This design was run with modified .lib files in place of the original ASAP7 PDK's. Gate delays, capacitances and power were changed (see the excerpt below), so these are not the results of the original ASAP7. The PDK's .lef, .gds and wire RC files are unchanged.

--- config.mk ---
export PLATFORM = asap7
export DESIGN_NAME = fifo_rd_fwft
export DESIGN_NICKNAME = d
export VERILOG_FILES = /design/src/rtl/fifo_rd_fwft_pkg.sv /design/src/rtl/fifo_rd_fwft.sv
export SDC_FILE = /design/constraint.sdc
export NUM_CORES = 1
export LEC_CHECK = 0
export ABC_AREA = 1
export BC_NLDM_LIB_FILES = /design/modified/asap7sc7p5t_AO_RVT_FF_nldm_211120.lib /design/modified/asap7sc7p5t_INVBUF_RVT_FF_nldm_220122.lib /design/modified/asap7sc7p5t_OA_RVT_FF_nldm_211120.lib /design/modified/asap7sc7p5t_SIMPLE_RVT_FF_nldm_211120.lib /design/modified/asap7sc7p5t_SEQ_RVT_FF_nldm_220123.lib
export BUFFER_PORTS_ARGS = -buffer_cell BUFx4_ASAP7_75t_R
export CORE_ASPECT_RATIO = 0.5
export CORE_MARGIN = 0.5
export CORE_UTILIZATION = 57
export CORNER = BC
export DETAILED_ROUTE_END_ITERATION = 12
export GPL_TIMING_DRIVEN = 0
export HOLD_SLACK_MARGIN = 12.0
export PLACE_DENSITY = 0.93
export SLEW_MARGIN = 20
export SYNTH_ARGS = -nofsm -noshare
export SYNTH_HDL_FRONTEND = slang
export SYNTH_SLANG_ARGS = --single-unit
--- constraint.sdc ---
# times in ps, capacitances in fF
create_clock -name clk -period 240 [get_ports clk]
set_clock_uncertainty 15 [all_clocks]
set_input_delay 0 -clock clk [delete_from_list [all_inputs] [get_ports clk]]
set_output_delay 0 -clock clk [all_outputs]
set_load 0.5 [all_outputs]
--- src/rtl/fifo_rd_fwft_pkg.sv ---
// Shared constants and helpers for the FIFO read side: pointer width,
// output-buffer depth and level width.
package fifo_rd_fwft_pkg;

    localparam int PTR_W     = 2;
    localparam int BUF_DEPTH = 3;
    localparam int LEVEL_W   = 2;

    typedef logic [PTR_W-1:0]   ptr_t;
    typedef logic [LEVEL_W-1:0] level_t;

    // Circular index over a buffer that is not a power of two deep.
    function automatic ptr_t ptr_inc(input ptr_t p);
        return (p == ptr_t'(BUF_DEPTH - 1)) ? '0 : p + ptr_t'(1);
    endfunction

endpackage

--- src/rtl/fifo_rd_fwft.sv ---
// First-word-fall-through adapter on the FIFO read side: prefetches into a
// 3-entry buffer so dout is presented without waiting on the one-cycle read.
module fifo_rd_fwft
    import fifo_rd_fwft_pkg::*;
#(
    parameter int DW  = 8,
    parameter int BUF = BUF_DEPTH
) (
    input  logic          clk,
    input  logic          rst,
    input  logic          rempty,
    input  logic [DW-1:0] rdata,
    output logic          rinc,
    output logic [DW-1:0] dout,
    output logic          dout_valid,
    input  logic          dout_ready,
    output logic [1:0]    level
);

    logic [DW-1:0] mem [BUF_DEPTH];
    ptr_t          wr_idx;
    ptr_t          rd_idx;
    level_t        occ;
    logic          inflight;
    logic          pop;
    logic [LEVEL_W:0] committed;

    // Words already buffered plus the one still coming back from memory; a
    // new read is only issued when a slot is guaranteed for it, so the
    // consumer's ready never reaches rinc combinationally.
    assign committed  = {1'b0, occ} + {{LEVEL_W{1'b0}}, inflight};
    assign rinc       = ~rst & ~rempty & (committed < (LEVEL_W + 1)'(BUF));

    assign dout_valid = (occ != '0);
    assign pop        = dout_valid & dout_ready;
    assign dout       = mem[rd_idx];
    assign level      = occ;

    always_ff @(posedge clk or posedge rst) begin
        if (rst) begin
            occ      <= '0;
            inflight <= 1'b0;
            wr_idx   <= '0;
            rd_idx   <= '0;
        end else begin
            inflight <= rinc;
            if (inflight) begin
                wr_idx <= ptr_inc(wr_idx);
            end
            if (pop) begin
                rd_idx <= ptr_inc(rd_idx);
            end
            occ <= occ + level_t'(inflight) - level_t'(pop);
        end
    end

    // Storage carries no reset; occ alone decides what is valid.
    always_ff @(posedge clk) begin
        if (inflight) begin
            mem[wr_idx] <= rdata;
        end
    end

endmodule

--- asap7_excerpts/config.mk ---
# Some lines of asap7/config.mk
# The design's config.mk overrides what is set with ?=.
export DONT_USE_CELLS          = *x1p*_ASAP7* *xp*_ASAP7*
export DONT_USE_CELLS          += SDF* ICG*
export MIN_ROUTING_LAYER       ?= M2
export MIN_CLK_ROUTING_LAYER   ?= M4
export MAX_ROUTING_LAYER       ?= M7
--- asap7_excerpts/tech.lef ---
# Some lines of asap7/lef/asap7_tech_1x_201209.lef
LAYER M1
  TYPE ROUTING ;
  DIRECTION VERTICAL ;
  PITCH 0.036 ;
  WIDTH 0.018 ;
END M1
LAYER M2
  TYPE ROUTING ;
  DIRECTION HORIZONTAL ;
  WIDTH 0.018 ;
  PITCH 0.045 0.036 ;
END M2
LAYER M3
  TYPE ROUTING ;
  DIRECTION VERTICAL ;
  PITCH 0.036 ;
  WIDTH 0.018 ;
END M3
LAYER M4
  TYPE ROUTING ;
  DIRECTION HORIZONTAL ;
  PITCH 0.048 ;
  WIDTH 0.024 ;
END M4
LAYER M5
  TYPE ROUTING ;
  DIRECTION VERTICAL ;
  PITCH 0.048 ;
  WIDTH 0.024 ;
END M5
LAYER M6
  TYPE ROUTING ;
  DIRECTION HORIZONTAL ;
  PITCH 0.064 ;
  WIDTH 0.032 ;
END M6
LAYER M7
  TYPE ROUTING ;
  DIRECTION VERTICAL ;
  PITCH 0.064 ;
  WIDTH 0.032 ;
  TYPE ROUTING ;
  DIRECTION VERTICAL ;
END M7
# Some lines of asap7/lef/asap7sc7p5t_28_R_1x_220121a.lef
SITE asap7sc7p5t
  CLASS CORE ;
  SIZE 0.054 BY 0.270 ;
END asap7sc7p5t
--- asap7_excerpts/setRC.tcl ---
# Some lines of asap7/setRC.tcl
# Resistance in kohm and capacitance in fF, per um of wire. Final timing uses extracted values instead.
set_layer_rc -layer M2 -resistance 4.62311E-02 -capacitance 1.84542E-01
set_layer_rc -layer M3 -resistance 3.63251E-02 -capacitance 1.53955E-01
set_layer_rc -layer M4 -resistance 2.03083E-02 -capacitance 1.89434E-01
set_layer_rc -layer M5 -resistance 1.93005E-02 -capacitance 1.71593E-01
set_layer_rc -layer M6 -resistance 1.18619E-02 -capacitance 1.76146E-01
set_layer_rc -layer M7 -resistance 1.25311E-02 -capacitance 1.47030E-01
set_wire_rc -signal -resistance 3.23151E-02 -capacitance 1.73323E-01
set_wire_rc -clock -resistance 5.13971E-02 -capacitance 1.44549E-01
--- asap7_excerpts/modified/cells.lib ---
/* modified .lib (not the original values) */
/* Excerpt of the modified library that the flow read. It holds, for a selection of cell families,
   the type with the most instances after synthesis (run 1). It also covers part of the worst setup
   path after synthesis (run 1). Some of that path's arcs have their delay table, with only the
   index points near the path's slews and loads. Of an arc's conditions, only those that set its
   delay on the path are kept. Further tables are examples, with their first few index points only.
   All files have the units and conditions of the first. Other cells, attributes and tables are
   omitted. */
/* /design/modified/asap7sc7p5t_AO_RVT_FF_nldm_211120.lib (modified) */
library (asap7sc7p5t_AO_RVT_FF_nldm_211120) {
  delay_model : table_lookup;
  capacitive_load_unit (1,ff);
  leakage_power_unit : "1pW";
  time_unit : "1ps";
  voltage_unit : "1V";
  nom_voltage : 0.77;
  lu_table_template (delay_template_7x7_x1) {
    variable_1 : input_net_transition;
    variable_2 : total_output_net_capacitance;
  }
  power_lut_template (power_template_7x7_x1) {
    variable_1 : input_transition_time;
    variable_2 : total_output_net_capacitance;
  }
  cell (AO21x1_ASAP7_75t_R) {
    area : 0.08748;
    leakage_power () {
      value : 101.699;
    }
    pin (Y) {
      direction : output;
      function : "(A1 * A2) + (B)";
      internal_power () {
        related_pin : "B";
        when : "(!A1 * !A2)";
        rise_power (power_template_7x7_x1) {
          index_1 ("5, 10, 20");
          index_2 ("0.72, 1.44");
          values ( \
            "0.0734922, 0.0769496", \
            "0.0699634, 0.0728084", \
            "0.0678972, 0.0704761" \
          );
        }
      }
    }
    pin (A1) {
      direction : input;
      capacitance : 0.576607;
    }
    pin (A2) {
      direction : input;
      capacitance : 0.589781;
    }
    pin (B) {
      direction : input;
      capacitance : 0.590051;
    }
  }
  cell (AOI21x1_ASAP7_75t_R) {
    area : 0.11664;
    pin (Y) {
      direction : output;
      function : "(!A1 * !B) + (!A2 * !B)";
      timing () {
        related_pin : "B";
        timing_sense : negative_unate;
        timing_type : combinational;
        when : "(A1 * !A2)";
        cell_rise (delay_template_7x7_x1) {
          index_1 ("10, 20");
          index_2 ("0.36, 0.72, 1.44");
          values ( \
            "8.13053, 9.13504, 11.0722", \
            "10.2181, 11.5587, 13.9932" \
          );
        }
      }
    }
    pin (A1) {
      direction : input;
      capacitance : 1.153;
    }
    pin (A2) {
      direction : input;
      capacitance : 1.01349;
    }
    pin (B) {
      direction : input;
      capacitance : 1.15471;
    }
  }
}
/* /design/modified/asap7sc7p5t_INVBUF_RVT_FF_nldm_220122.lib (modified) */
library (asap7sc7p5t_INVBUF_RVT_FF_nldm_211120) {
  lu_table_template (delay_template_7x7_x1) {
    variable_1 : input_net_transition;
    variable_2 : total_output_net_capacitance;
  }
  cell (BUFx12f_ASAP7_75t_R) {
    area : 0.26244;
    leakage_power () {
      value : 814.102;
    }
    pin (Y) {
      direction : output;
      function : "A";
    }
    pin (A) {
      direction : input;
      capacitance : 2.78387;
    }
  }
  cell (BUFx6f_ASAP7_75t_R) {
    area : 0.1458;
    pin (Y) {
      direction : output;
      function : "A";
      timing () {
        related_pin : "A";
        timing_sense : positive_unate;
        timing_type : combinational;
        cell_rise (delay_template_7x7_x1) {
          index_1 ("20, 40, 80");
          index_2 ("2.88, 5.76, 11.52");
          values ( \
            "21.5595, 23.9701, 28.0938", \
            "26.4567, 28.9349, 33.1619", \
            "32.8077, 35.433, 39.8012" \
          );
        }
      }
    }
    pin (A) {
      direction : input;
      capacitance : 1.42648;
    }
  }
  cell (INVx1_ASAP7_75t_R) {
    area : 0.04374;
    leakage_power () {
      value : 33.5947;
    }
    pin (Y) {
      direction : output;
      function : "!A";
      timing () {
        related_pin : "A";
        timing_sense : negative_unate;
        timing_type : combinational;
        cell_rise (delay_template_7x7_x1) {
          index_1 ("20, 40");
          index_2 ("0.72, 1.44, 2.88");
          values ( \
            "8.42575, 11.208, 15.5921", \
            "11.2351, 14.9246, 20.7975" \
          );
        }
      }
    }
    pin (A) {
      direction : input;
      capacitance : 0.656367;
    }
  }
}
/* /design/modified/asap7sc7p5t_OA_RVT_FF_nldm_211120.lib (modified) */
library (asap7sc7p5t_OA_RVT_FF_nldm_211120) {
  lu_table_template (delay_template_7x7_x1) {
    variable_1 : input_net_transition;
    variable_2 : total_output_net_capacitance;
  }
  cell (OAI21x1_ASAP7_75t_R) {
    area : 0.11664;
    leakage_power () {
      value : 97.0691;
    }
    pin (Y) {
      direction : output;
      function : "(!A1 * !A2) + (!B)";
      timing () {
        related_pin : "A1";
        timing_sense : negative_unate;
        timing_type : combinational;
        cell_rise (delay_template_7x7_x1) {
          index_1 ("5, 10");
          index_2 ("0.72, 1.44, 2.88");
          values ( \
            "9.98757, 12.4975, 17.3536", \
            "11.9597, 14.4302, 19.3011" \
          );
        }
      }
    }
    pin (A1) {
      direction : input;
      capacitance : 1.27639;
    }
    pin (A2) {
      direction : input;
      capacitance : 1.11129;
    }
    pin (B) {
      direction : input;
      capacitance : 1.42026;
    }
  }
}
/* /design/modified/asap7sc7p5t_SIMPLE_RVT_FF_nldm_211120.lib (modified) */
library (asap7sc7p5t_SIMPLE_RVT_FF_nldm_250407) {
  lu_table_template (delay_template_7x7) {
    variable_1 : input_net_transition;
    variable_2 : total_output_net_capacitance;
  }
  power_lut_template (power_template_7x7) {
    variable_1 : input_transition_time;
    variable_2 : total_output_net_capacitance;
  }
  cell (AND3x1_ASAP7_75t_R) {
    area : 0.08748;
    cell_leakage_power : 115.423;
    leakage_power () {
      value : 115.423;
    }
    pin (Y) {
      direction : output;
      function : "(A * B * C)";
      timing () {
        related_pin : "A";
        timing_sense : positive_unate;
        timing_type : combinational;
        cell_rise (delay_template_7x7) {
          index_1 ("5, 10, 20");
          index_2 ("0.72, 1.44");
          values ( \
            "18.9206, 21.9957", \
            "20.429, 23.487", \
            "23.419, 26.493" \
          );
        }
      }
    }
    pin (A) {
      direction : input;
      capacitance : 0.692521;
    }
    pin (B) {
      direction : input;
      capacitance : 0.649194;
    }
    pin (C) {
      direction : input;
      capacitance : 0.684142;
    }
  }
  cell (NAND2x1_ASAP7_75t_R) {
    area : 0.08748;
    cell_leakage_power : 76.6739;
    leakage_power () {
      value : 76.6739;
    }
    pin (Y) {
      direction : output;
      function : "(!A) + (!B)";
    }
    pin (A) {
      direction : input;
      capacitance : 0.820025;
    }
    pin (B) {
      direction : input;
      capacitance : 0.821218;
    }
  }
  cell (NAND2x2_ASAP7_75t_R) {
    area : 0.1458;
    pin (Y) {
      direction : output;
      function : "(!A) + (!B)";
      timing () {
        related_pin : "B";
        timing_sense : negative_unate;
        timing_type : combinational;
        cell_rise (delay_template_7x7) {
          index_1 ("5, 10, 20");
          index_2 ("5.76, 11.52");
          values ( \
            "11.0655, 17.9493", \
            "12.5058, 19.4356", \
            "15.502, 22.4547" \
          );
        }
      }
    }
    pin (A) {
      direction : input;
      capacitance : 1.59531;
    }
    pin (B) {
      direction : input;
      capacitance : 1.68854;
    }
  }
  cell (NOR2x1_ASAP7_75t_R) {
    area : 0.08748;
    cell_leakage_power : 96.7918;
    leakage_power () {
      value : 96.7918;
    }
    pin (Y) {
      direction : output;
      function : "(!A * !B)";
      timing () {
        related_pin : "B";
        timing_sense : negative_unate;
        timing_type : combinational;
        cell_fall (delay_template_7x7) {
          index_1 ("10, 20, 40");
          index_2 ("0.72, 1.44, 2.88, 5.76");
          values ( \
            "7.80311, 9.97955, 13.8371, 21.3179", \
            "9.69132, 12.5692, 17.1713, 24.7624", \
            "12.2278, 15.9686, 22.0081, 31.4095" \
          );
        }
      }
      internal_power () {
        related_pin : "B";
        rise_power (power_template_7x7) {
          index_1 ("5, 10");
          index_2 ("0.72, 1.44");
          values ( \
            "0.553638, 0.566433", \
            "0.539413, 0.550023" \
          );
        }
      }
    }
    pin (A) {
      direction : input;
      capacitance : 1.02407;
    }
    pin (B) {
      direction : input;
      capacitance : 1.03794;
    }
  }
  cell (OR4x1_ASAP7_75t_R) {
    area : 0.10206;
    cell_leakage_power : 117.459;
    leakage_power () {
      value : 117.459;
    }
    pin (Y) {
      direction : output;
      function : "(A) + (B) + (C) + (D)";
      timing () {
        related_pin : "A";
        timing_sense : positive_unate;
        timing_type : combinational;
        cell_rise (delay_template_7x7) {
          index_1 ("5, 10, 20");
          index_2 ("0.72, 1.44, 2.88");
          values ( \
            "11.6802, 14.0918, 18.6146", \
            "13.349, 15.7636, 20.2997", \
            "15.6496, 18.1122, 22.6869" \
          );
        }
      }
    }
    pin (A) {
      direction : input;
      capacitance : 0.702915;
    }
    pin (B) {
      direction : input;
      capacitance : 0.6566;
    }
    pin (C) {
      direction : input;
      capacitance : 0.655197;
    }
    pin (D) {
      direction : input;
      capacitance : 0.674574;
    }
  }
  cell (TIEHIx1_ASAP7_75t_R) {
    area : 0.04374;
    cell_leakage_power : 0.959979;
    leakage_power () {
      value : 0.959979;
    }
    pin (H) {
      direction : output;
      function : "1";
    }
  }
}
/* /design/modified/asap7sc7p5t_SEQ_RVT_FF_nldm_220123.lib (modified) */
library (asap7sc7p5t_SEQ_RVT_FF_nldm_220123) {
  lu_table_template (delay_template_7x7) {
    variable_1 : input_net_transition;
    variable_2 : total_output_net_capacitance;
  }
  power_lut_template (passive_power_template_7x1) {
    variable_1 : input_transition_time;
  }
  cell (DFFASRHQNx1_ASAP7_75t_R) {
    area : 0.37908;
    pin (QN) {
      direction : output;
      function : "IQN";
      timing () {
        related_pin : "CLK";
        timing_sense : non_unate;
        timing_type : rising_edge;
        cell_fall (delay_template_7x7) {
          index_1 ("5, 10, 20");
          index_2 ("2.88, 5.76");
          values ( \
            "60.316, 72.743", \
            "62.2999, 74.7231", \
            "65.9178, 78.3417" \
          );
        }
      }
    }
    pin (CLK) {
      direction : input;
      capacitance : 0.49812;
    }
    pin (D) {
      direction : input;
      capacitance : 0.617195;
    }
    pin (RESETN) {
      direction : input;
      capacitance : 0.79488;
    }
    pin (SETN) {
      direction : input;
      capacitance : 1.15282;
    }
    ff (IQN,IQNN) {
      clear : "!SETN";
      clocked_on : "CLK";
      next_state : "!D";
      preset : "!RESETN";
    }
  }
  cell (DFFHQNx1_ASAP7_75t_R) {
    area : 0.2916;
    leakage_power () {
      value : 319.48;
    }
    pin (QN) {
      direction : output;
      function : "IQN";
    }
    pin (CLK) {
      direction : input;
      capacitance : 0.51679;
      internal_power () {
        when : "(!D * !QN)";
        fall_power (passive_power_template_7x1) {
          index_1 ("5, 10");
          values ( \
            "0.532855, 0.528554" \
          );
        }
      }
    }
    pin (D) {
      direction : input;
      capacitance : 0.615136;
    }
    ff (IQN,IQNN) {
      clocked_on : "CLK";
      next_state : "!D";
    }
  }
}
The following results are with the modified .lib, not the original.
After elaboration in Yosys (flattened, before gate mapping)
Memories as Yosys holds them, arrays and structs flattened.
Index checks and enable logic that the tools add are counted.

word-level totals
  register bits = 7
  latch bits = 0
  RAM bits = 24
  memory bits (read-only) = 0
  input bits = 12
  output and inout port bits = 12
  word-level logic and storage cells = 23
  memories = 1

memory list
  name  words  bits a word  rd ports  clocked after memory_dff  wr ports  line                RTL
  mem   3      8            1         0                         1         fifo_rd_fwft.sv:20  logic [DW-1:0] mem [BUF_DEPTH];

operators by class
  add/sub/neg operators = 5
  multipliers = 0
  div/mod/pow operators = 0
  order comparisons = 1
  equality and inequality tests = 2
  shifts and indexed selects = 0
  multiplexer cells = 4
  bitwise logic cells = 5
  reduce and logical (&&, ||, !) cells = 1

operators with widths
  cell                                                                   count
  2-bit by 1-bit adder with 2-bit output (second input constant)         2
  2-bit == test (second input constant)                                  2
  2-bit two-way mux                                                      2
  2-bit by 1-bit adder with 3-bit output                                 1
  1-bit AND                                                              3
  3-bit by 2-bit < comparator with 1-bit output (second input constant)  1
  2-bit by 1-bit adder with 2-bit output                                 1
  1-bit two-way mux                                                      2
  1-bit NOT                                                              2
  2-bit nonzero test                                                     1
  2-bit by 1-bit subtractor with 2-bit output                            1

Depth between registers and ports, before layout
Gate-level depths: netlist (run 1).

  depth after elaboration = 3
  mapped depth = 7
  gate-level depth less buffers = 6

Worst setup path before layout (run 1)
OpenSTA, ideal clock, no wires.

  kind = register -> register
  start = register wr_idx[0]
  end = memory mem[2][6]
  setup time = 19.2 ps
  arrival = 159.6 ps
  data required time = 205.8 ps
  slack = 46.2 ps
  stages on the path, launching flop included = 7
  path buffers = 1
  clock period less this slack = 193.8 ps
  path through = DFFASRHQNx1 -> INVx1 -> NOR2x1 -> NAND2x2 -> BUFx6f -> NOR2x1 -> AOI21x1

RTL lines
  what                    line                RTL
  start, declared         fifo_rd_fwft.sv:21  ptr_t wr_idx;
  start signal, assigned  fifo_rd_fwft.sv:48  wr_idx <= ptr_inc(wr_idx);
  end, declared           fifo_rd_fwft.sv:20

Straight into the memory's write port.

Worst setup path after layout (run 1)
  start = register rd_idx[1]
  end = output dout[7]

between the ends
  longest elaborated chain between the ends = 1

RTL lines
  what                    line                RTL
  start, declared         fifo_rd_fwft.sv:22  ptr_t rd_idx;
  start signal, assigned  fifo_rd_fwft.sv:51  rd_idx <= ptr_inc(rd_idx);
  memory read 3 x 8 bit   --
  end, declared           fifo_rd_fwft.sv:14  output logic [DW-1:0] dout,

Every way passes these cells.

Use of the excerpt's cells after synthesis (run 1)
cells by type
  library cell                  count  total area (um^2)
  NOR2x1                        36     3.149
  INVx1                         34     1.487
  AO21x1                        33     2.887
  DFFHQNx1                      24     6.998
  AOI21x1                       9      1.050
  NAND2x1                       9      0.787
  DFFASRHQNx1                   7      2.654
  NAND2x2                       3      0.437
  BUFx12f                       2      0.525
  BUFx6f                        2      0.292
  OAI21x1                       2      0.233
  OR4x1                         1      0.102
  AND3x1                        1      0.087
  TIEHIx1                       1      0.044
  types not in the excerpt (4)  9      1.137
  all cells                     173    21.870

Worst setup path after synthesis (run 1), arc by arc
OpenSTA, ideal clock, no wires.

launch
  kind = register -> register
  clock arrival at the launching flip-flop = 0.0 ps

arcs
  library cell  timing arc  transitions  slew at the input (ps)  fanout  output load (fF)  cell delay (ps)
  DFFASRHQNx1   CLK->QN     rise->fall   0.0                     3       3.32              60.2
  INVx1         A->Y        fall->rise   37.3                    2       2.63              19.1
  NOR2x1        B->Y        rise->fall   23.8                    1       1.69              14.1
  NAND2x2       B->Y        fall->rise   15.9                    7       7.65              16.5
  BUFx6f        A->Y        rise->rise   26.9                    10      10.18             28.9
  NOR2x1        B->Y        rise->fall   19.8                    1       1.15              11.4
  AOI21x1       B->Y        fall->rise   12.4                    1       0.62              9.4

end of the path
  arrival = 159.6 ps
  data required time = 205.7 ps
  slack = 46.2 ps

The following results are with the modified .lib, not the original.
==> results of run 1 <==
## sequential cells by signal, indices dropped and copies added (netlist names)
register and cells:
inflight 1, level 2, mem 24, rd_idx 2, wr_idx 2
## cells by family (layout without fill, tap and decap cells)
group / Yosys count / count (layout) / share of synthesized area, %
buf+inv: 40 / 126 / 11.20
other cells: 1 / 7 / 0.2000
simple gates: 55 / 56 / 24.47
flops: 31 / 31 / 44.13
compound gates: 46 / 46 / 20.00
## where the power goes
| group | internal (uW) | switching, uW | leakage [uW] |
|---|---|---|---|
| sequential | 265 | 60.7 | 0.00943 |
| clock | 60.0 | 70.3 | 0.000780 |
| combinational | 245 | 255 | 0.0187 |
## what timing repair did
item	in CTS	in global routing
endpoints found under the setup margin	8	8
pin swaps	4	6
gates cloned	2	0
setup buffers	2	0
hold endpoints to repair	36	0
resized for setup	12	7
hold buffers	52	0
## cells in the mapped netlist (all sizes together) (2+ instances only)
master | count | share of area [%]
AOI21 | 9 | 4.8
NAND3 | 4 | 2.9
NOR2 | 37 | 15
DFFHQN | 24 | 32
DFFASRHQN | 7 | 12
AO21 | 35 | 14
INV | 34 | 6.8
OAI21 | 2 | 1.1
NAND2 | 12 | 5.6
BUF | 6 | 4.4
## per-stage QoR
step | setup slack, ps | hold WS, ps | setup TNS, ps
after global placement | 37.02 | -0.1718 | 0
after floorplan | 46.19 | -22.85 | 0
final | -1.830 | 16.20 | -2.531
after global routing | -7.864 | 18.43 | -46.78
after CTS | 1.107 | 16.54 | 0
after detailed placement | 35.71 | -0.1040 | 0
## cell type report
class                      count  area, sq um
fill                         135        6.853
tie                            7       0.3062
tap                           32       0.9331
buffer                         6        1.035
clock buffer                   8       0.7290
timing repair buffer          78        6.517
sequential                    31        9.652
multi-input combinational    102        9.987
inverter                      34        1.545
## critical path, cell delays in order (launching register included)
cell and delay [ps]:
DFFASRHQNx1 71, BUFx3 35, NOR2x1 11, AO21x1 17, AO21x1 18, BUFx4f 18
## worst max-delay path by stage
stage                           from             endpoint  slack [ps]
5_1_grt        rd_idx[1]$_DFFE_PP0P_              dout[1]          -8
3_5_place_dp   rd_idx[1]$_DFFE_PP0P_              dout[2]          36
4_1_cts        rd_idx[1]$_DFFE_PP0P_              dout[3]           1
6_report       rd_idx[1]$_DFFE_PP0P_              dout[7]          -2
3_3_place_gp   rd_idx[1]$_DFFE_PP0P_              dout[2]          37
2_1_floorplan  wr_idx[0]$_DFFE_PP0P_  mem[2][6]$_DFFE_PP_          46
## routing by layer
| layer | routed length (um) | part of all wire, % | up-vias | track usage, % |
|---|---|---|---|---|
| M1 | - | - | 708 | - |
| M2 | 175 | 36 | 956 | 27.17 |
| M3 | 243 | 51 | 136 | 26.76 |
| M4 | 49 | 10 | 27 | 2.989 |
| M5 | 13 | 2.7 | 0 | 3.336 |
| M6 | 0 | 0 | 0 | 0 |
| M7 | 0 | 0 | - | 0 |
==> summary.md, run 1 <==
| Metric | Value |
|---|---|
| Status | `complete, but fails checks` |
| Failing checks | `setup timing` |
| Initial core utilization | `58.23%` |
| CP Launch Type | `register` |
| Hold_sp | `dout_ready` |
| CORE AREA | `37.56 sq um` |
| Async S/R FF share, synth | `22.58%` |
| Hold Crit Class | `input pin to register` |
| Nets@finish | `277` |
| CP arrival | `227 ps` |
| CTS clk-pin slew, worst paths | `30 ps` |
| Root Buffer | `BUFx2` |
| Layout area overhead | `40.40%` |
| Wire length of the first global-routing pass | `799 um` |
| Setup ws final | `-1.830 ps` |
| Worst R2R Start | `wr_idx[0]$_DFFE_PP0P_` |
| Max Slew Vio Count | `0` |
| Placed inst area | `25.41 sq um` |
| DP HPWL | `237.8 um` |
| Critical path class | `register to primary output` |
| Post-DR vias/cell | `6.131` |
| WHS Endpoint | `level[0]$_DFF_PP0_` |
| Max_cap viols | `0` |
| Synthesized instance count | `173` |
| #FFs+latches synth | `31` |
| Worst hold stages | `9` |
| Sequential area share after synthesis | `44.13%` |
| Tot GR Track Use | `12.45%` |
| Port bufs | `23` |
| Longest Clk Path Bufs | `2` |
| Routed wire length | `481 um` |
| Fin. Hold Viols | `0` |
| Cell Area, Synth | `21.87 sq um` |
| Global route total overflow | `0` |
| Lkg Pwr | `0.02887 uW` |
| Final Power | `955.6 uW` |
| Commonest non-fill, non-tap cell in the layout | `BUFx2` |
| Rows | `16` |
| Final instance area | `30.71 sq um` |
| TritonCTS clock tree | `built` |
| Reg2Reg Capture Point | `mem[2][6]$_DFFE_PP_` |
| DRC viols | `0` |
| CP Capture Type | `primary output` |
| Fin crit share | `100.8%` |
| Die width | `9.759 um` |
| Most frequent cells in the layout | `BUFx2, NOR2x1, AO21x1, INVx1, DFFHQNx1` |
| RSZ-0062 raised after global routing | `true` |
| Clock Latency Late Sink | `55 ps` |
| CP Max Fanout | `5` |
| Worst R2R Setup Slack | `8 ps` |
| Number of antenna diodes | `0` |
| Via Count | `1827` |
| Share of cells above drive strength 1 | `38.72%` |
| DR WL/cell | `1.614 um` |
| Die height | `5.380 um` |
| Number of global-route vias before repair | `1842` |
| Detail Route Antenna Nets | `0` |
| Final Non-Filler Cells | `298` |
| Worst slew pin tran | `46.86 ps` |
| Predominant post-synthesis flop cell | `DFFHQNx1` |
| Die area | `52.50 sq um` |
| Cell area power density | `31120 nW/um^2` |
| Reg2Reg Depth | `7` |
| Drt pass-1 iters | `2` |
| Synthesized area per cell | `0.1264 sq um` |
| I/O pins | `24` |
| DP Cell Count | `234` |
| Cts bufs inserted | `5` |
| Critical Path RT | `225 ps` |
| Minimum clock period | `241.8 ps` |
| Slew HR | `85.36%` |
| Number of synthesis warnings | `1` |
| Count of final setup violators | `2` |
| Layout Utilization | `81.75%` |
| CTS H-tree depth | `2` |
| Max IR drop VDD | `7.762 mV` |
| Synth cell types | `18` |
| Clock sink total | `31` |
| Initial drt markers | `20` |
| FMAX | `4135 MHz` |
| Largest net degree at the start of global routing | `11` |
| Gpl congestion | `0.5250` |
(Power assumes the default switching activity.)
==> run 2, diff against run 1 <==
- CORE_UTILIZATION: 57 -> 51
- PLACE_DENSITY: 0.93 -> 0.88
- clock period: 240 -> 200 ps (I/O delays scaled with it)
The following results are with the modified .lib, not the original.
==> run 2 against run 1 <==
The run still ends with setup timing unresolved; sequential cell count did not move; register-to-register slack got worse by 23 ps; utilization fell by 4.3 points; wire length up 23%; highest routed layer unchanged; critical endpoint is now dout[0]; cell area grew 6.3%; hold slack better by 5.8 ps.
==> summary.md, run 2 (synthesis gave the netlist of run 1 again) <==
| Metric | Value |
|---|---|
| Status | `complete, but fails checks` |
| Failing checks | `setup timing` |
| Nets@finish | `286 (+3.2%)` |
| Max FFs per register | `24 (unchanged)` |
| CP Max Fanout | `5 (unchanged)` |
| CORE AREA | `42.14 sq um (+12%)` |
| M2 WL | `195 um (+11%)` |
| CP arrival | `230 ps (+3 ps)` |
| Setup ws final | `-44.78 ps (-42.95 ps)` |
| Drt pass-1 iters | `3 (+1)` |
| Area occupied by registers | `9.652 sq um (unchanged)` |
| Layout area overhead | `49.27%` |
| Wire length of the first global-routing pass | `786 um (-1.6%)` |
| Crit-path slowest cell | `DFFASRHQNx1` |
| Hold Crit Class | `input pin to register` |
| TritonCTS clock tree | `built` |
| DR WL/cell | `1.919 um (+19%)` |
| Cells along the critical path | `BUFx6f -> INVx4 -> NOR2x2 -> AO21x1 -> BUFx4f` |
| Fin. Hold Viols | `0 (unchanged)` |
| Worst hold stages | `7 (-2)` |
| I/O pins | `24 (unchanged)` |
| CTS clk-pin slew, worst paths | `32 ps (+2 ps)` |
| Global route total overflow | `0 (unchanged)` |
| Worst path depth | `5 (unchanged)` |
| Die width | `10.26 um (+5.1%)` |
| Routed wire length | `593 um (+23%)` |
| Fin crit share | `122.4%` |
| Gpl congestion | `0.5276 (+0.50%)` |
| Critical Path RT | `185 ps (-40 ps)` |
| Minimum clock period | `244.8 ps` |
| DP HPWL | `240.5 um (+1.1%)` |
| Reg2Reg Depth | `7 (unchanged)` |
| Die area | `57.76 sq um (+10%)` |
| Worst path bufs/invs | `3 (+1)` |
| DP Cell Count | `236 (+0.85%)` |
| CP Launch Type | `register` |
| DR WL M4 | `72 um (+47%)` |
| FMAX | `4085 MHz` |
| Cell area power density | `36910 nW/um^2 (+19%)` |
| Clock sink total | `31 (unchanged)` |
| Port bufs | `23 (unchanged)` |
| Critical path class | `register to primary output` |
| Number of antenna diodes | `0 (unchanged)` |
| Count of final setup violators | `27 (+25)` |
| Initial core utilization | `51.90% (-6.3 points)` |
| Worst slew pin tran | `50.62 ps (+3.761 ps)` |
| Post-DR vias/cell | `6.398 (+4.4%)` |
| Largest Register | `mem` |
| Max IR drop VDD | `10.02 mV (+29%)` |
| Crit. Startpoint | `rd_idx[1]$_DFFE_PP0P_` |
| Detail Route Antenna Nets | `0 (unchanged)` |
| Clock Latency Late Sink | `56 ps (about the same)` |
| Lkg Pwr | `0.03304 uW (+14%)` |
| RSZ-0062 raised after global routing | `true` |
| Via Count | `1977 (+8.2%)` |
| Worst R2R Start | `inflight$_DFF_PP0_` |
| WHS Endpoint | `mem[2][3]$_DFFE_PP_` |
| Cts bufs inserted | `5 (unchanged)` |
| Share of cells above drive strength 1 | `44.36% (+5.6 points)` |
| Number of global-route vias before repair | `1762 (-4.3%)` |
| CTS H-tree depth | `2 (unchanged)` |
| Max_cap viols | `0 (unchanged)` |
| Area occupied by multi-input gates | `10.51 sq um (+5.3%)` |
| Reg2Reg Capture Point | `mem[0][2]$_DFFE_PP_` |
| Longest Clk Path Bufs | `2 (unchanged)` |
| Final Non-Filler Cells | `309 (+3.7%)` |
| Placed inst area | `25.47 sq um (+0.23%)` |
| Initial drt markers | `20 (unchanged)` |
| Final instance area | `32.64 sq um (+6.3%)` |
| Largest net degree at the start of global routing | `11 (unchanged)` |
| Root Buffer | `BUFx2` |
| Hold_sp | `rdata[3]` |
| Max Slew Vio Count | `0 (unchanged)` |
| Final Power | `1205 uW (+26%)` |
| Count of filler cells inserted in the layout | `161 (+19%)` |
| Crit path max-delay family | `flip-flops` |
| Die height | `5.630 um (+4.6%)` |
| DRC viols | `0 (unchanged)` |
| Tot GR Track Use | `11.26% (-1.2 points)` |
| Crit path largest cell delay | `73 ps (+2 ps)` |
| Most frequent cells in the layout | `BUFx2, AO21x1, INVx1, NOR2x1, DFFHQNx1` |
| M3 wire len | `298 um (+23%)` |
| Commonest non-fill, non-tap cell in the layout | `BUFx2` |
| Worst R2R Setup Slack | `-14 ps (-23 ps)` |
| Layout Utilization | `77.47% (-4.3 points)` |
| Rows | `17 (+1)` |
| CP Capture Type | `primary output` |
| Slew HR | `84.18% (-1.2 points)` |
## run 2: cell type report
class | instances | area share (%)
Timing Repair Buffer | 88 | 24.25
Tie cell | 7 | 0.9379
Inverter | 34 | 4.824
Tap cell | 34 | 3.037
Clock buffer | 8 | 2.233
Sequential cell | 31 | 29.57
Buffer | 5 | 2.948
Multi-Input combinational cell | 102 | 32.20
## run 2: worst max-delay path by stage
stage	end
floorplan	mem[2][6]$_DFFE_PP_
global placement	dout[0]
detailed placement	dout[5]
CTS	dout[5]
global route	dout[4]
finish	dout[0]
## run 2: stage by stage
step | hold WS [ps] | TNS, ps | setup WS (ps)
finish | 21.99 | -515.8 | -44.78
global route | 21.98 | -604.2 | -49.23
CTS | 20.87 | -359.8 | -37.30
detailed placement | -0.03227 | -49.90 | -5.933
global placement | -0.008223 | -21.15 | -3.101
floorplan | -22.85 | 0 | 6.190
## run 2: tightest hold or removal path: stages
cell	delay, ps
BUFx2	15
BUFx2	18
BUFx4	25
BUFx2	21
NOR2x1	8
BUFx2	18
AOI21x1	6
## run 2: layer usage
layer  global-route usage [%]  up-vias  part of all wire (%)
M1                          -      726                     -
M5                      3.551        0                   4.6
M6                          0        0                     0
M4                      2.959       35                    12
M3                      25.38      176                    50
M7                          0        -                     0
M2                      22.83     1040                    33
## run 2: report_power, final
part	switching [uW]	internal (uW)
registers	78.2	317
clock network	84.5	72.0
logic	331	322
## run 2: what timing repair did
action	CTS	global route
resized for setup	23	20
setup endpoints to repair	13	31
hold buffers	45	0
setup buffers	7	9
pin swaps	25	10
gates cloned	2	3
hold endpoints to repair	36	0
==> run 3, diff against run 2 <==
- SETUP_SLACK_MARGIN: not set -> 40.0
The following results are with the modified .lib, not the original.
==> run 3 against run 2 <==
The flow still finishes with violations (setup timing); power increased by 6.4%; hold slack got worse by 18 ps; sequential power decreased by 2%; clock power decreased by 4%; first-iteration DRC count increased by 20%; combinational power increased by 14%; critical path type unchanged; largest cell class unchanged.
==> summary.md, run 3 (synthesis gave the netlist of run 1 again) <==
| Metric | Value |
|---|---|
| Detail Route Antenna Nets | `0 (unchanged)` |
| Nets@finish | `295 (+3.1%)` |
| RSZ-0062 raised after global routing | `true` |
| Post-DR vias/cell | `6.000 (-6.2%)` |
| Worst slew pin tran | `51.68 ps (+1.060 ps)` |
| CORE AREA | `42.14 sq um (unchanged)` |
| Final instance area | `34.32 sq um (+5.1%)` |
| Critical path class | `register to primary output` |
| Clock sink total | `31 (unchanged)` |
| Routed wire length | `601 um (+1.3%)` |
| Reg2Reg Capture Point | `mem[1][1]$_DFFE_PP_` |
| Layout Utilization | `81.45% (+4.0 points)` |
| M3 wire len | `303 um (+1.7%)` |
| Longest Clk Path Bufs | `2 (unchanged)` |
| Critical Path End | `dout[6]` |
| Fin crit share | `122.9% (+0.52 points)` |
| Minimum clock period | `245.8 ps (+1.039 ps)` |
| DRC viols | `0 (unchanged)` |
| Number of global-route vias before repair | `1914 (+8.6%)` |
| Setup_tns | `-633.3 ps (-117.4 ps)` |
| Initial core utilization | `51.90% (unchanged)` |
| TritonCTS clock tree | `built` |
| Lkg Pwr | `0.03550 uW (+7.4%)` |
| Cell area power density | `37360 nW/um^2 (+1.2%)` |
| Die width | `10.26 um (unchanged)` |
| DR WL/cell | `1.890 um (-1.5%)` |
| Port bufs | `23 (unchanged)` |
| Reg2Reg Depth | `7 (unchanged)` |
| Critical Path RT | `185 ps (about the same)` |
| Commonest non-fill, non-tap cell in the layout | `BUFx2` |
| Worst R2R Setup Slack | `-17 ps (-3 ps)` |
| Largest net degree at the start of global routing | `11 (unchanged)` |
| Crit. Startpoint | `rd_idx[1]$_DFFE_PP0P_` |
| Worst R2R Start | `inflight$_DFF_PP0_` |
| FMAX | `4068 MHz (-0.42%)` |
| Drt pass-1 iters | `4 (+1)` |
| Root Buffer | `BUFx2` |
| CTS H-tree depth | `2 (unchanged)` |
| Global route total overflow | `0 (unchanged)` |
| Setup ws final | `-45.82 ps (-1.039 ps)` |
| DP Cell Count | `236 (unchanged)` |
| CP Max Fanout | `5 (unchanged)` |
| Wire length of the first global-routing pass | `927 um (+18%)` |
| Largest Register | `mem` |
| I/O pins | `24 (unchanged)` |
| CP Launch Type | `register` |
| Placed inst area | `25.63 sq um (+0.63%)` |
| Fin. Hold Viols | `0 (unchanged)` |
| M2 WL | `217 um (+11%)` |
| DR WL M4 | `61 um (-15%)` |
| Cts bufs inserted | `5 (unchanged)` |
| Max_cap viols | `0 (unchanged)` |
| Most frequent cells in the layout | `BUFx2, AO21x1, INVx1, DFFHQNx1, NOR2x2` |
| Status | `complete, but fails checks` |
| Initial drt markers | `24 (+20%)` |
| Layout area overhead | `56.93%` |
| Number of antenna diodes | `0 (unchanged)` |
| Gpl congestion | `0.5270 (-0.11%)` |
| Share of cells above drive strength 1 | `48.94% (+4.6 points)` |
| CP Capture Type | `primary output` |
| Hold_buf cts | `44 (-2.2%)` |
| Via Count | `1908 (-3.5%)` |
| Rows | `17 (unchanged)` |
| Slew HR | `83.85% (-0.33 points)` |
| CP arrival | `231 ps (about the same)` |
| Final Non-Filler Cells | `318 (+2.9%)` |
| Die height | `5.630 um (unchanged)` |
| Clock Latency Late Sink | `57 ps (about the same)` |
| CTS clk-pin slew, worst paths | `34 ps (+2 ps)` |
| Count of final setup violators | `38 (+41%)` |
| Hold Crit Class | `input pin to register` |
| DP Worst Slack | `-2.658 ps (+3.275 ps)` |
| Max FFs per register | `24 (unchanged)` |
| Failing checks | `setup timing` |
| Tot GR Track Use | `13.72% (+2.5 points)` |
| Die area | `57.76 sq um (unchanged)` |
| DP HPWL | `250.8 um (+4.3%)` |
| Max IR drop VDD | `11.38 mV (+14%)` |
| Max Slew Vio Count | `0 (unchanged)` |
==> run 3: cell types whose count changed in the layout (fill, tap and decap cells not counted), moves of 2 or more <==
cell / before / now
BUFx3: 12 / 17
NOR2x2: 13 / 21
BUFx2: 52 / 49
NOR2x1: 25 / 17
BUFx6f: 10 / 16
BUFx4: 13 / 11
==> run 3: how the worst min path moves through the flow <==
stage / to / depth (start not counted) / from
floorplan: inflight$_DFF_PP0_ / 1 / rst
global placement: inflight$_DFF_PP0_ / 2 / rst
detailed placement: inflight$_DFF_PP0_ / 2 / rst
CTS: inflight$_DFF_PP0_ / 6 / rempty
global route: inflight$_DFF_PP0_ / 6 / rempty
finish: inflight$_DFF_PP0_ / 6 / rempty
==> run 3: layout make-up <==
class,instances,area (sq um)
timing repair buffer,96,9.025
buffer,6,1.050
tap,34,0.9914
clock buffer,6,0.5395
clock inverter,2,0.1458
multi-input combinational,102,11.04
sequential,31,9.652
fill,151,7.815
inverter,34,1.575
tie,7,0.3062
==> run 3: report_power, final <==
| group | leakage (uW) | total [uW] | internal, uW | switching (uW) |
|---|---|---|---|---|
| clock network | 0.000677 | 150 | 57.4 | 92.1 |
| logic | 0.0254 | 744 | 380 | 364 |
| registers | 0.00942 | 389 | 317 | 71.5 |
| total | 0.0355 | 1280 | 755 | 528 |
==> run 3: layer usage <==
layer	up-vias	share of wire, %	global-route usage [%]
M7	-	0	0
M6	0	0	0
M1	744	-	-
M4	33	10	5.093
M3	126	50	29.60
M2	1005	36	27.63
M5	0	3.0	4.624
==> run 3: per-stage QoR <==
| step | total power (uW) | hold WS [ps] |
|---|---|---|
| after floorplan | 722.8 | -22.85 |
| after global placement | 875.8 | -0.01334 |
| after detailed placement | 886.9 | -0.1582 |
| after CTS | 1224 | 1.865 |
| after global routing | 1319 | 1.603 |
| final | 1282 | 3.491 |
==> run 3: what timing repair did <==
action                                  CTS  global route
gates cloned                              5             0
gates resized for setup                  45             8
hold endpoints to repair                 36             1
endpoints found under the setup margin   41            43
pin swaps                                14             7
setup buffers                            23             2
==> run 3: worst max-delay path, cell delays in order, from the launching register on <==
cell and delay, ps:
DFFASRHQNx1 72, BUFx3 35, NOR2x1 12, AO21x1 19, AO21x1 18, BUFx4f 18
